[config.mk]
export PLATFORM = ihp-sg13g2
export DESIGN_NAME = branch_history_table_flat
export DESIGN_NICKNAME = d
export VERILOG_FILES = /design/src/rtl/branch_history_table_if.sv /design/src/rtl/branch_history_table.sv /design/src/flat_wrapper.sv
export SDC_FILE = /design/constraint.sdc
export NUM_CORES = 1
export LEC_CHECK = 0
export ABC_AREA = 1
export BUFFER_PORTS_ARGS = -buffer_cell sg13g2_buf_1
export CAP_MARGIN = 10
export CORE_ASPECT_RATIO = 0.7
export CORE_MARGIN = 35
export CORE_UTILIZATION = 54
export DETAILED_ROUTE_END_ITERATION = 10
export PLACE_DENSITY_LB_ADDON = 0.05
export RECOVER_POWER = 25
export SLEW_MARGIN = 10
export SYNTH_ARGS = -nofsm -noshare
export SYNTH_HDL_FRONTEND = slang
export SYNTH_SLANG_ARGS = --single-unit
[constraint.sdc]
create_clock -name clk -period 2.4 [get_ports clk]
set_clock_uncertainty 0.1 [all_clocks]
set_input_delay 0.72 -clock clk [delete_from_list [all_inputs] [get_ports clk]]
set_output_delay 0.72 -clock clk [all_outputs]
set_load 0.005 [all_outputs]
[src/rtl/branch_history_table_if.sv]
`default_nettype none
// ============================================================================
//  Module   : branch_history_table_if
//  Purpose  : Bundles the fetch-side prediction lookup and the execute-side
//             branch resolution / misprediction signals of the branch
//             history table into a single connection.
//  Revision : 1.0 - initial release
// ============================================================================
interface branch_history_table_if #(
    parameter int PC_W  = 32,
    parameter int CNT_W = 16
);
    logic [PC_W-1:0]  fetch_pc;
    logic             predict_taken;
    logic             busy;
    logic             resolve_valid;
    logic [PC_W-1:0]  resolve_pc;
    logic             resolve_pred;
    logic             actual_outcome;
    logic [PC_W-1:0]  resolve_target;
    logic             mispredict;
    logic [PC_W-1:0]  redirect_pc;
    logic [CNT_W-1:0] mispredict_cnt;

    // Fetch / execute side: drives lookups and resolutions
    modport master (
        output fetch_pc, resolve_valid, resolve_pc, resolve_pred,
               actual_outcome, resolve_target,
        input  predict_taken, busy, mispredict, redirect_pc, mispredict_cnt
    );

    // Predictor side
    modport slave (
        input  fetch_pc, resolve_valid, resolve_pc, resolve_pred,
               actual_outcome, resolve_target,
        output predict_taken, busy, mispredict, redirect_pc, mispredict_cnt
    );
endinterface
`default_nettype wire

[src/rtl/branch_history_table.sv]
`default_nettype none
// ============================================================================
//  Module   : branch_history_table
//  Purpose  : Table of 2-bit saturating counters indexed by word PC. Gives a
//             combinational taken/not-taken prediction to fetch, trains on
//             resolved branches and raises a registered one-cycle mispredict
//             pulse carrying the corrected redirect PC.
//  Revision : 1.0 - initial release
// ============================================================================
module branch_history_table #(
    parameter int IDX_W = 6,
    parameter int PC_W  = 32,
    parameter int CNT_W = 16
) (
    input  wire logic               clk,
    input  wire logic               rst_n,
    branch_history_table_if.slave   bus
);
    localparam int ENTRIES = 2**IDX_W;

    localparam logic [0:0] ST_INIT = 1'b0;
    localparam logic [0:0] ST_RUN  = 1'b1;

    localparam logic [1:0]      WEAK_NT  = 2'b01;
    localparam logic [IDX_W-1:0] LAST_IDX = {IDX_W{1'b1}};
    localparam logic [PC_W-1:0]  PC_STEP  = {{(PC_W-3){1'b0}}, 3'b100};

    logic [0:0]       state_q, state_d;
    logic [IDX_W-1:0] init_ptr_q, init_ptr_d;
    logic [1:0]       table_q [ENTRIES];
    logic [1:0]       table_d [ENTRIES];
    logic             mispredict_q, mispredict_d;
    logic [PC_W-1:0]  redirect_pc_q, redirect_pc_d;
    logic [CNT_W-1:0] mispredict_cnt_q, mispredict_cnt_d;

    logic [IDX_W-1:0] fetch_idx;
    logic [IDX_W-1:0] resolve_idx;
    logic [1:0]       resolve_cnt;

    // PCs are word aligned, so the two low bits never take part in indexing
    assign fetch_idx   = bus.fetch_pc[IDX_W+1:2];
    assign resolve_idx = bus.resolve_pc[IDX_W+1:2];

    logic unused_pc_bits;
    assign unused_pc_bits = ^{bus.fetch_pc[PC_W-1:IDX_W+2], bus.fetch_pc[1:0],
                              bus.resolve_pc[PC_W-1:IDX_W+2], bus.resolve_pc[1:0]};

    // State register and control/result flops, cleared asynchronously
    always_ff @(posedge clk or negedge rst_n) begin
        if (!rst_n) begin
            state_q          <= ST_INIT;
            init_ptr_q       <= '0;
            mispredict_q     <= 1'b0;
            redirect_pc_q    <= '0;
            mispredict_cnt_q <= '0;
        end else begin
            state_q          <= state_d;
            init_ptr_q       <= init_ptr_d;
            mispredict_q     <= mispredict_d;
            redirect_pc_q    <= redirect_pc_d;
            mispredict_cnt_q <= mispredict_cnt_d;
        end
    end

    // Counter table storage; contents are defined by the INIT sweep, not reset
    always_ff @(posedge clk) begin
        table_q <= table_d;
    end

    // Next state: sweep every entry once, then run forever
    always_comb begin
        state_d    = state_q;
        init_ptr_d = init_ptr_q;
        case (state_q)
            ST_INIT: begin
                init_ptr_d = init_ptr_q + 1'b1;
                if (init_ptr_q == LAST_IDX) begin
                    state_d = ST_RUN;
                end
            end
            default: begin
                state_d = ST_RUN;
            end
        endcase
    end

    // Table write: initialise during INIT, saturating train during RUN
    always_comb begin
        table_d     = table_q;
        resolve_cnt = table_q[resolve_idx];
        if (state_q == ST_INIT) begin
            table_d[init_ptr_q] = WEAK_NT;
        end else if (bus.resolve_valid) begin
            if (bus.actual_outcome) begin
                table_d[resolve_idx] = (resolve_cnt == 2'b11) ? resolve_cnt : resolve_cnt + 2'b01;
            end else begin
                table_d[resolve_idx] = (resolve_cnt == 2'b00) ? resolve_cnt : resolve_cnt - 2'b01;
            end
        end
    end

    // Mispredict detection, redirect target and saturating event count
    always_comb begin
        mispredict_d     = bus.resolve_valid && (state_q == ST_RUN) &&
                           (bus.resolve_pred != bus.actual_outcome);
        redirect_pc_d    = redirect_pc_q;
        mispredict_cnt_d = mispredict_cnt_q;
        if (mispredict_d) begin
            redirect_pc_d = bus.actual_outcome ? bus.resolve_target : bus.resolve_pc + PC_STEP;
            if (mispredict_cnt_q != {CNT_W{1'b1}}) begin
                mispredict_cnt_d = mispredict_cnt_q + 1'b1;
            end
        end
    end

    // Outputs: prediction reads the stored counter directly (no bypass)
    always_comb begin
        bus.busy           = (state_q == ST_INIT);
        bus.predict_taken  = (state_q == ST_RUN) ? table_q[fetch_idx][1] : 1'b0;
        bus.mispredict     = mispredict_q;
        bus.redirect_pc    = redirect_pc_q;
        bus.mispredict_cnt = mispredict_cnt_q;
    end
endmodule
`default_nettype wire
[src/flat_wrapper.sv]
// flat-port wrapper written by rule: the top's interface ports become plain ports
module branch_history_table_flat 
#(
    parameter int IDX_W = 6,
    parameter int PC_W  = 32,
    parameter int CNT_W = 16
)
  (clk, rst_n, bus_fetch_pc, bus_resolve_valid, bus_resolve_pc, bus_resolve_pred, bus_actual_outcome, bus_resolve_target, bus_predict_taken, bus_busy, bus_mispredict, bus_redirect_pc, bus_mispredict_cnt);
  branch_history_table_if #(.PC_W(PC_W), .CNT_W(CNT_W)) bus_i ();
  input  wire logic clk;
  input  wire logic rst_n;
  input wire logic [$bits(bus_i.fetch_pc)-1:0] bus_fetch_pc;
  input wire logic [$bits(bus_i.resolve_valid)-1:0] bus_resolve_valid;
  input wire logic [$bits(bus_i.resolve_pc)-1:0] bus_resolve_pc;
  input wire logic [$bits(bus_i.resolve_pred)-1:0] bus_resolve_pred;
  input wire logic [$bits(bus_i.actual_outcome)-1:0] bus_actual_outcome;
  input wire logic [$bits(bus_i.resolve_target)-1:0] bus_resolve_target;
  output wire logic [$bits(bus_i.predict_taken)-1:0] bus_predict_taken;
  output wire logic [$bits(bus_i.busy)-1:0] bus_busy;
  output wire logic [$bits(bus_i.mispredict)-1:0] bus_mispredict;
  output wire logic [$bits(bus_i.redirect_pc)-1:0] bus_redirect_pc;
  output wire logic [$bits(bus_i.mispredict_cnt)-1:0] bus_mispredict_cnt;
  assign bus_i.fetch_pc = bus_fetch_pc;
  assign bus_i.resolve_valid = bus_resolve_valid;
  assign bus_i.resolve_pc = bus_resolve_pc;
  assign bus_i.resolve_pred = bus_resolve_pred;
  assign bus_i.actual_outcome = bus_actual_outcome;
  assign bus_i.resolve_target = bus_resolve_target;
  assign bus_predict_taken = bus_i.predict_taken;
  assign bus_busy = bus_i.busy;
  assign bus_mispredict = bus_i.mispredict;
  assign bus_redirect_pc = bus_i.redirect_pc;
  assign bus_mispredict_cnt = bus_i.mispredict_cnt;
  branch_history_table #(.IDX_W(IDX_W), .PC_W(PC_W), .CNT_W(CNT_W)) u_core (.clk(clk), .rst_n(rst_n), .bus(bus_i));
endmodule
Yosys cells after proc, flatten, opt, wreduce, memory -nomap -nowiden
Index checks and enable logic that the tools add are counted.
{"block": "op_classes", "addsub": 5, "n_bitwise": 7, "mux": 21, "n_reduce_logical": 6, "order_cmp": 5, "n_eq_ne": 5}
{"op": "$mux 128", "count": 3}
{"op": "$bwmux 128", "count": 2}
{"op": "$and 64x64->64", "count": 1}
{"op": "$not 64->64", "count": 1}
{"op": "$or 64x64->64", "count": 1}
{"op": "$add 32x3->32 const B", "count": 1}
{"op": "$mux 32", "count": 1}
{"op": "$bmux 2 s6", "count": 2}
{"op": "$demux 2 s6", "count": 2}
{"op": "$ge 7x7->1 const B", "count": 3}
{"op": "$not 6->7", "count": 3}
{"op": "$add 16x1->16 const B", "count": 1}
{"op": "$mux 2", "count": 8}
{"op": "$ne 16x16->1 const B", "count": 1}
{"op": "$lt 7x1->1 const B", "count": 2}
{"op": "$add 6x1->6 const B", "count": 1}
{"op": "$eq 6x6->1 const B", "count": 1}
{"op": "$logic_and 1x1->1", "count": 4}
{"op": "$mux 1", "count": 3}
{"op": "$add 2x1->2 const B", "count": 1}
{"op": "$eq 2x2->1 const B", "count": 1}
{"op": "$logic_not 2->1", "count": 1}
{"op": "$ne 2x2->1 const B", "count": 1}
{"op": "$reduce_and 2->1", "count": 1}
{"op": "3 further kinds", "count": 3}
{"block": "word_totals", "regBits": 184, "wordCells": 118, "output_inout_bits": 51, "input_bits": 101}

Logic depth before layout (Yosys ltp)
Gate-level depths: netlist of run 1.
{"block": "logic_depth", "depth_word": 10, "depth_mapped": 19, "mapped_depth_nobuf": 17}

Worst setup path after synthesis of run 1
No wires, ideal clock.
{"block": "synth_path", "path_kind": "input-to-output", "start": "input bus_fetch_pc[4]", "end": "output bus_predict_taken", "arrival_time_ns": 1.597, "path_stages": 10, "setup_slack_ns": -0.017, "path_buffers": 2, "cell_sequence": "buf_1 inv_1 buf_1 nand2_1 a22oi_1 nand2b_1 nand3_1 nand3_1 nand3_1 a21oi_1"}
{"block": "synth_via", "elab_chain_len": 5}
{"item": "start, declared", "line_no": "flat_wrapper.sv:12", "rtl": "input wire logic [$bits(bus_i.fetch_pc)-1:0] bus_fetch_pc;"}
{"item": "$not 6->7 (implied by the code)", "line_no": "branch_history_table.sv:119", "rtl": "bus.predict_taken = (state_q == ST_RUN) ? table_q[fetch_idx][1] : 1'b0;"}
{"item": "$bmux 2 s6", "line_no": "branch_history_table.sv:119"}
{"item": "$mux 2 (implied by the code) (2 in a row)", "line_no": "branch_history_table.sv:119"}
{"item": "$mux 1", "line_no": "branch_history_table.sv:119"}
{"item": "end, declared", "line_no": "flat_wrapper.sv:18", "rtl": "output wire logic [$bits(bus_i.predict_taken)-1:0] bus_predict_taken;"}
Every way passes these cells. The select of a mux whose other input is x is not followed.

Worst setup path in the final report of run 1
Same ends and word-level chain as after synthesis.

==> summary.md, run 1 <==
| Metric | Value |
|---|---|
| CP max FO | `7` |
| Setup crit start kind | `input port` |
| Die Ht | `238 um` |
| Average size of a mapped cell | `12.7 sq um` |
| Yosys top cell by area | `dfrbpq_1` |
| Post-Syn Instances | `1727` |
| Worst hold stages | `2` |
| Crit share post-route | `106%` |
| MaxCap Viol Count | `0` |
| Area Growth Syn to Fin | `24.0%` |
| Fin crit period | `2.54 ns` |
| Die X | `311 um` |
| Area contributors post-synth | `dfrbpq_1 (41%), o21ai_1 (9.7%), a21oi_1 (9.5%), nand2_1 (7.9%), inv_1 (5.6%)` |
| Distinct cell type count after synthesis | `29` |
| DP Wirelength | `51.6 mm` |
| YS warnings | `1` |
| Metal4 wire length | `3.75 mm` |
| DRC | `0` |
| Clock buffer depth | `3` |
| First-pass detailed-route iteration total | `5` |
| Initial Util | `56.0%` |
| Pwr Density | `278 mW/mm^2` |
| GRT Util Overall | `10.9%` |
| Synth Register Bits | `184` |
| Vias | `13.6k` |
| Post-Place Cells | `2130` |
| Worst hold path type | `reg2reg` |
| Initial drt markers | `928` |
| Yosys top cell area share | `41.2%` |
| DR vias/cell | `6.20` |
| Most frequent cell after synthesis | `nand2_1` |
| Final Total Pwr | `7550 uW` |
| VDD IR max | `7470 uV` |
| Critical Path RT | `1.58 ns` |
| Total congestion overflow | `0` |
| Sequential share of the synthesized area | `41.2%` |
| Least-Margin Pin Slew | `0.621 ns` |
| Largest net degree at the start of global routing | `17` |
| Max-fanout violation count | `1` |
| Ant. Diodes | `0` |
| Post-Place Setup Slack | `-0.425 ns` |
| Row count | `43` |
| Total Routed Length | `64.2 mm` |
| Number of I/O pins | `152` |
| Post-synth top cells | `nand2_1 (238), o21ai_1 (235), a21oi_1 (229), inv_1 (227), dfrbpq_1 (184)` |
| CORE AREA | `0.0391 sq mm` |
| WL/cell | `29.3 um` |
| Final Hold Viols | `0` |
| CTS tree | `built` |
| CP Class | `in2out` |
| Failing checks | `fanout limit, setup timing` |
| FF-to-FF path depth | `17` |
| GP Congestion | `0.521` |
| Prevailing post-synth register cell | `dfrbpq_1` |
| Cts bufs inserted | `49` |
| Critical path endpoint category | `output pin` |
| Die Area | `0.0740 sq mm` |
| Htree depth | `5` |
| PortBufs | `125` |
| Vias in the first global route | `13.0k` |
| Clock Tree Root | `buf_8` |
| Relative slew slack | `75.2%` |
| Initial antenna violation count | `0` |
| RSZ-0062 raised after global routing | `true` |
| Clock sinks | `184` |
| Max Fclk | `0.394 GHz` |
| Antenna viol nets, final | `0` |
| Synth Cell Area | `0.0219 sq mm` |
| Metal3 wire length | `30.3 mm` |
| Layout cell share with drive strength beyond 1 | `8.59%` |
| Hold Buf Count CTS | `0` |
| Status | `finished with violations` |
| Setup ws final | `-0.136 ns` |
| WL Metal2 | `29.9 mm` |
| Slew Viols, Final | `0` |
| Clock latency on the worst-skew pair | `0.38 ns` |
| # Taps | `0` |
| Final #Nets | `2284` |
| Non-filler cells, final | `2189` |
| CTS clk-pin slew, worst paths | `0.03 ns` |
| Final setup fails | `1` |
| First-pass GRT wire length | `94.6 mm` |
| Crit path arrival time | `1.72 ns` |
| Leak | `0.888 uW` |
==> state kept, by name, summed over array words and instances (netlist names) <==
register                   count
u_core.bus.mispredict_cnt     16
u_core.bus.mispredict          1
u_core.bus.redirect_pc        32
u_core.init_ptr_q              6
u_core.state_q                 1
u_core.table_q               128
==> path summary, 6_finish.rpt <==
path	from	endpoint	slack, ns
min in group asynchronous	rst_n	u_core.bus.redirect_pc[0]	0.61
max in group asynchronous	rst_n	u_core.bus.mispredict_cnt[7]	1.03
setup reg to reg	u_core.bus.mispredict_cnt[0]	u_core.bus.mispredict_cnt[8]	0.27
hold / removal	u_core.bus.redirect_pc[3]	u_core.bus.redirect_pc[3]	0.19
setup / recovery	bus_fetch_pc[4]	bus_predict_taken	-0.14
hold reg to reg	u_core.bus.redirect_pc[3]	u_core.bus.redirect_pc[3]	0.19
==> worst max-delay path: stages <==
cell and delay [ns]:
buf_16 0.06, buf_16 0.08, buf_16 0.07, a21oi_2 0.05, a221oi_1 0.20, o21ai_1 0.14, nand3_1 0.08, nand3_1 0.11
a21oi_2 0.10, buf_2 0.11
==> per-layer routing <==
layer / track usage [%] / part of all wire (%)
Metal2: 25.0 / 47
Metal3: 19.1 / 47
Metal5: 0.0318 / 0.44
Metal4: 0.277 / 5.8
==> report_power, final <==
group | switching (uW) | total [uW] | internal, uW
registers | 0.687 | 3960 | 3960
clock network | 1050 | 3040 | 1990
logic | 352 | 552 | 200
total | 1400 | 7550 | 6150
==> cells by family (layout without fill, tap and decap cells) <==
group,count (synthesis),in the layout,synth area share [%]
buf+inv,335,670,9.99
other cells,1,128,0.0332
simple gates,625,625,23.0
mux,1,1,0.0830
compound gates,556,556,24.0
flops,184,184,41.2
xor+xnor,25,25,1.66
==> area by class of cell <==
class                      instances  area [sq um]
clock buffer                      49          1500
clock inverter                     8          43.5
fill                            2042         12000
inverter                         231          1290
multi-input combinational       1207         10700
sequential                       184          9010
tie                              128           929
timing repair buffer             382          3600
==> metrics by stage <==
step                instance area (sq um)  utilization (%)  hold WS, ns  setup TNS (ns)
finish                              27100             69.4        0.186          -0.136
global route                        27100             69.4        0.202          -0.180
CTS                                 27000             69.2        0.190         -0.0880
detailed placement                  25200             64.4        0.180          -32.40
global placement                    25200             64.4        0.177          -21.65
floorplan                           22800                -        0.161               0
==> timing repair <==
| item | in CTS | in global routing |
|---|---|---|
| hold endpoints to repair | 0 | 0 |
| pin swaps | 18 | 8 |
| setup buffers | 2 | 1 |
| gates resized for setup | 47 | 12 |
| setup endpoints to repair | 8 | 77 |
==> cells in the final DEF (no fill, tap or decap), drive strengths merged, types with 10 or more instances in the layout <==
| cell | instances |
|---|---|
| buf | 431 |
| dfrbpq | 184 |
| o21ai | 235 |
| nand2b | 21 |
| a21oi | 229 |
| xnor2 | 22 |
| a22oi | 77 |
| inv | 239 |
| nand3 | 122 |
| nand2 | 247 |
| nor2 | 164 |
| a21o | 10 |
| tiehi | 128 |
| nor3 | 49 |
(Power assumes the default switching activity.)
==> inputs of run 2 (changes only) <==
==> constraint.sdc (replaced) <==
create_clock -name clk -period 2.1 [get_ports clk]
set_clock_uncertainty 0.1 [all_clocks]
set_input_delay 0.63 -clock clk [delete_from_list [all_inputs] [get_ports clk]]
set_output_delay 0.63 -clock clk [all_outputs]
set_load 0.005 [all_outputs]
==> run 2 against run 1 <==
Against the previous run:
- the flow still finishes with violations (fanout limit, setup timing)
- via count grew 1.7%
- first-iteration DRC count is 6.7% higher
- register-to-register slack got worse by 0.18 ns
- global-route usage rose by 0.31 points
- die area did not move
- total power rose by 15%
- critical path type unchanged
- highest routed layer unchanged
==> summary.md, run 2 (synthesized netlist as in run 1, its figures left out) <==
| Metric | Value |
|---|---|
| Status | `finished with violations` |
| Failing checks | `fanout limit, setup timing` |
| Slew Viols, Final | `0 (unchanged)` |
| Total congestion overflow | `0 (unchanged)` |
| R2R Path End | `u_core.bus.mispredict_cnt[10]` |
| Crit path arrival time | `1.64 ns (-0.08 ns)` |
| Final Total Pwr | `8700 uW (+15%)` |
| DR vias/cell | `6.17 (-0.51%)` |
| DRC | `0 (unchanged)` |
| # Taps | `0 (unchanged)` |
| Post-Place Cells | `2163 (+1.5%)` |
| Layout cell share with drive strength beyond 1 | `10.1% (+1.5 points)` |
| Die X | `311 um (unchanged)` |
| GRT Metal2 Usage | `25.4% (+0.47 points)` |
| Critical path endpoint category | `output pin` |
| Ant. Diodes | `0 (unchanged)` |
| Leak | `0.857 uW (-3.5%)` |
| Slowest library cell on the worst path | `a21oi_2` |
| Metal4 Use GR | `0.209% (-0.068 points)` |
| PortBufs | `125 (unchanged)` |
| Worst setup path start | `bus_fetch_pc[4]` |
| Setup crit start kind | `input port` |
| DP Wirelength | `52.6 mm (+2.1%)` |
| CTS tree | `built` |
| Metal4 wire length | `3.94 mm (+5.2%)` |
| Multi-input logic area | `0.0108 sq mm (+0.52%)` |
| Max Fclk | `0.423 GHz` |
| First-pass GRT wire length | `96.6 mm (+2.1%)` |
| Grt Metal3 use | `19.7% (+0.59 points)` |
| CTS clk-pin slew, worst paths | `0.03 ns (about the same)` |
| Initial drt markers | `990 (+6.7%)` |
| Worst setup endpoint | `bus_predict_taken` |
| Clock Tree Root | `buf_8` |
| Clock buffer depth | `3 (unchanged)` |
| MaxCap Viol Count | `0 (unchanged)` |
| Die Ht | `238 um (unchanged)` |
| Initial antenna violation count | `0 (unchanged)` |
| Final Hold Viols | `0 (unchanged)` |
| Vias | `13.8k (+1.7%)` |
| Hold_ws | `0.187 ns (+0.000712 ns)` |
| Crit share post-route | `113%` |
| CP top delay family | `simple AND/OR/NAND/NOR gates` |
| Initial Util | `56.0% (unchanged)` |
| Relative slew slack | `81.9% (+6.7 points)` |
| Flop2flop setup slack | `0.09 ns (-0.18 ns)` |
| CP Cell Sequence | `buf_16, buf_16, buf_16, a21oi_2, o21ai_1, nand3_1, nand3_1, nand3_1, nand3b_1, a21oi_2, buf_2` |
| Highest-count cells in the layout ignoring fill and taps | `buf_1 (315), o21ai_1 (235), inv_1 (231)` |
| Largest net degree at the start of global routing | `17 (unchanged)` |
| Max reg flops | `128 (unchanged)` |
| Hold Buf Count CTS | `0 (unchanged)` |
| First-pass detailed-route iteration total | `5 (unchanged)` |
| Final #Nets | `2333 (+2.1%)` |
| Reg2reg start | `u_core.bus.mispredict_cnt[1]` |
| GP Congestion | `0.568 (+9.0%)` |
| Most common cell after layout, fill and taps aside | `buf_1` |
| WP buf/inv | `4 (unchanged)` |
| Vias in the first global route | `13.2k (+1.5%)` |
| Stages on worst setup path | `11 (+1)` |
| Row count | `43 (unchanged)` |
| Pwr Density | `308 mW/mm^2 (+11%)` |
| Antenna viol nets, final | `0 (unchanged)` |
| VDD IR max | `9280 uV (+24%)` |
| Clock sinks | `184 (unchanged)` |
| CORE AREA | `0.0391 sq mm (unchanged)` |
| Busiest grt layer | `Metal2` |
| Reg area | `0.00902 sq mm (about the same)` |
| Die Area | `0.0740 sq mm (unchanged)` |
| Non-filler cells, final | `2238 (+2.2%)` |
| FF-to-FF path depth | `17 (unchanged)` |
| Least-Margin Pin Slew | `0.453 ns (-0.169 ns)` |
| GRT Util Overall | `11.3% (+0.31 points)` |
| Setup ws final | `-0.267 ns (-0.131 ns)` |
| Clock latency on the worst-skew pair | `0.38 ns (about the same)` |
| Cts bufs inserted | `49 (unchanged)` |
| Max-fanout violation count | `1 (unchanged)` |
| Crit path largest cell delay | `0.14 ns (-0.06 ns)` |
| Critical Path RT | `1.37 ns (-0.21 ns)` |
| Biggest register | `u_core.table_q` |
| Final setup fails | `1 (unchanged)` |
| WL/cell | `29.6 um (+1.0%)` |
| RSZ-0062 raised after global routing | `true` |
| Number of I/O pins | `152 (unchanged)` |
| Worst hold path type | `reg2reg` |
| Area Growth Syn to Fin | `28.9%` |
| Total Routed Length | `66.3 mm (+3.3%)` |
| Htree depth | `5 (unchanged)` |
| CP Class | `in2out` |
| CP max FO | `8 (+1)` |
| WL Metal2 | `30.6 mm (+2.4%)` |
| Fillers | `1927 (-5.6%)` |
| Fin crit period | `2.37 ns` |
| Metal3 wire length | `31.0 mm (+2.5%)` |
## run 2: cell types whose count changed in the layout (fill, tap and decap cells not counted), sizes merged
cell,before,now
buf,431,480
## run 2: timing repair
action / in CTS / in global routing
hold endpoints to repair: 0 / 0
endpoints found under the setup margin: 148 / 153
pin swaps: 12 / 36
setup buffers: 3 / 17
gates resized for setup: 39 / 65
## run 2: worst min-delay path, stage by stage (launching register included)
cell and delay, ns:
dfrbpq_1 0.17, nand2_1 0.04, o21ai_1 0.04
## run 2: per-stage QoR
step / cell area, sq um / utilization [%] / worst slack [ns] / setup TNS [ns]
2_1_floorplan: 22900 / - / -0.0702 / -0.227
3_3_place_gp: 25800 / 66.0 / -0.373 / -43.72
3_5_place_dp: 25800 / 66.1 / -0.600 / -75.23
4_1_cts: 27600 / 70.7 / -0.241 / -0.241
5_1_grt: 28200 / 72.1 / -0.304 / -0.493
6_report: 28200 / 72.1 / -0.267 / -0.267
## run 2: worst min-delay path by stage
stage                                from                         end  depth (start not counted)
3_5_place_dp   u_core.bus.redirect_pc[22]  u_core.bus.redirect_pc[22]                          2
6_report       u_core.bus.redirect_pc[22]  u_core.bus.redirect_pc[22]                          2
4_1_cts        u_core.bus.redirect_pc[22]  u_core.bus.redirect_pc[22]                          2
2_1_floorplan          u_core.table_q[58]          u_core.table_q[58]                          2
5_1_grt        u_core.bus.redirect_pc[26]  u_core.bus.redirect_pc[26]                          2
3_3_place_gp   u_core.bus.redirect_pc[23]  u_core.bus.redirect_pc[23]                          2
## run 2: report_power, final
| part | total [uW] | internal, uW | switching [uW] |
|---|---|---|---|
| clock network | 3440 | 2270 | 1170 |
| registers | 4530 | 4530 | 0.795 |
| logic | 723 | 311 | 412 |
| total | 8700 | 7110 | 1580 |
## run 2: area by class of cell
class / count / area share, %
Multi-Input combinational cell: 1207 / 38.3
Sequential cell: 184 / 32.0
Timing Repair Buffer: 431 / 16.3
Clock buffer: 49 / 5.34
Inverter: 231 / 4.60
Tie cell: 128 / 3.30
Clock inverter: 8 / 0.154
## run 2: per-layer routing
| metal | vias up | share of wire (%) |
|---|---|---|
| Metal2 | 6267 | 46 |
| Metal1 | 6817 | - |
| Metal3 | 680 | 47 |
| Metal4 | 44 | 5.9 |
| Metal5 | - | 1.1 |
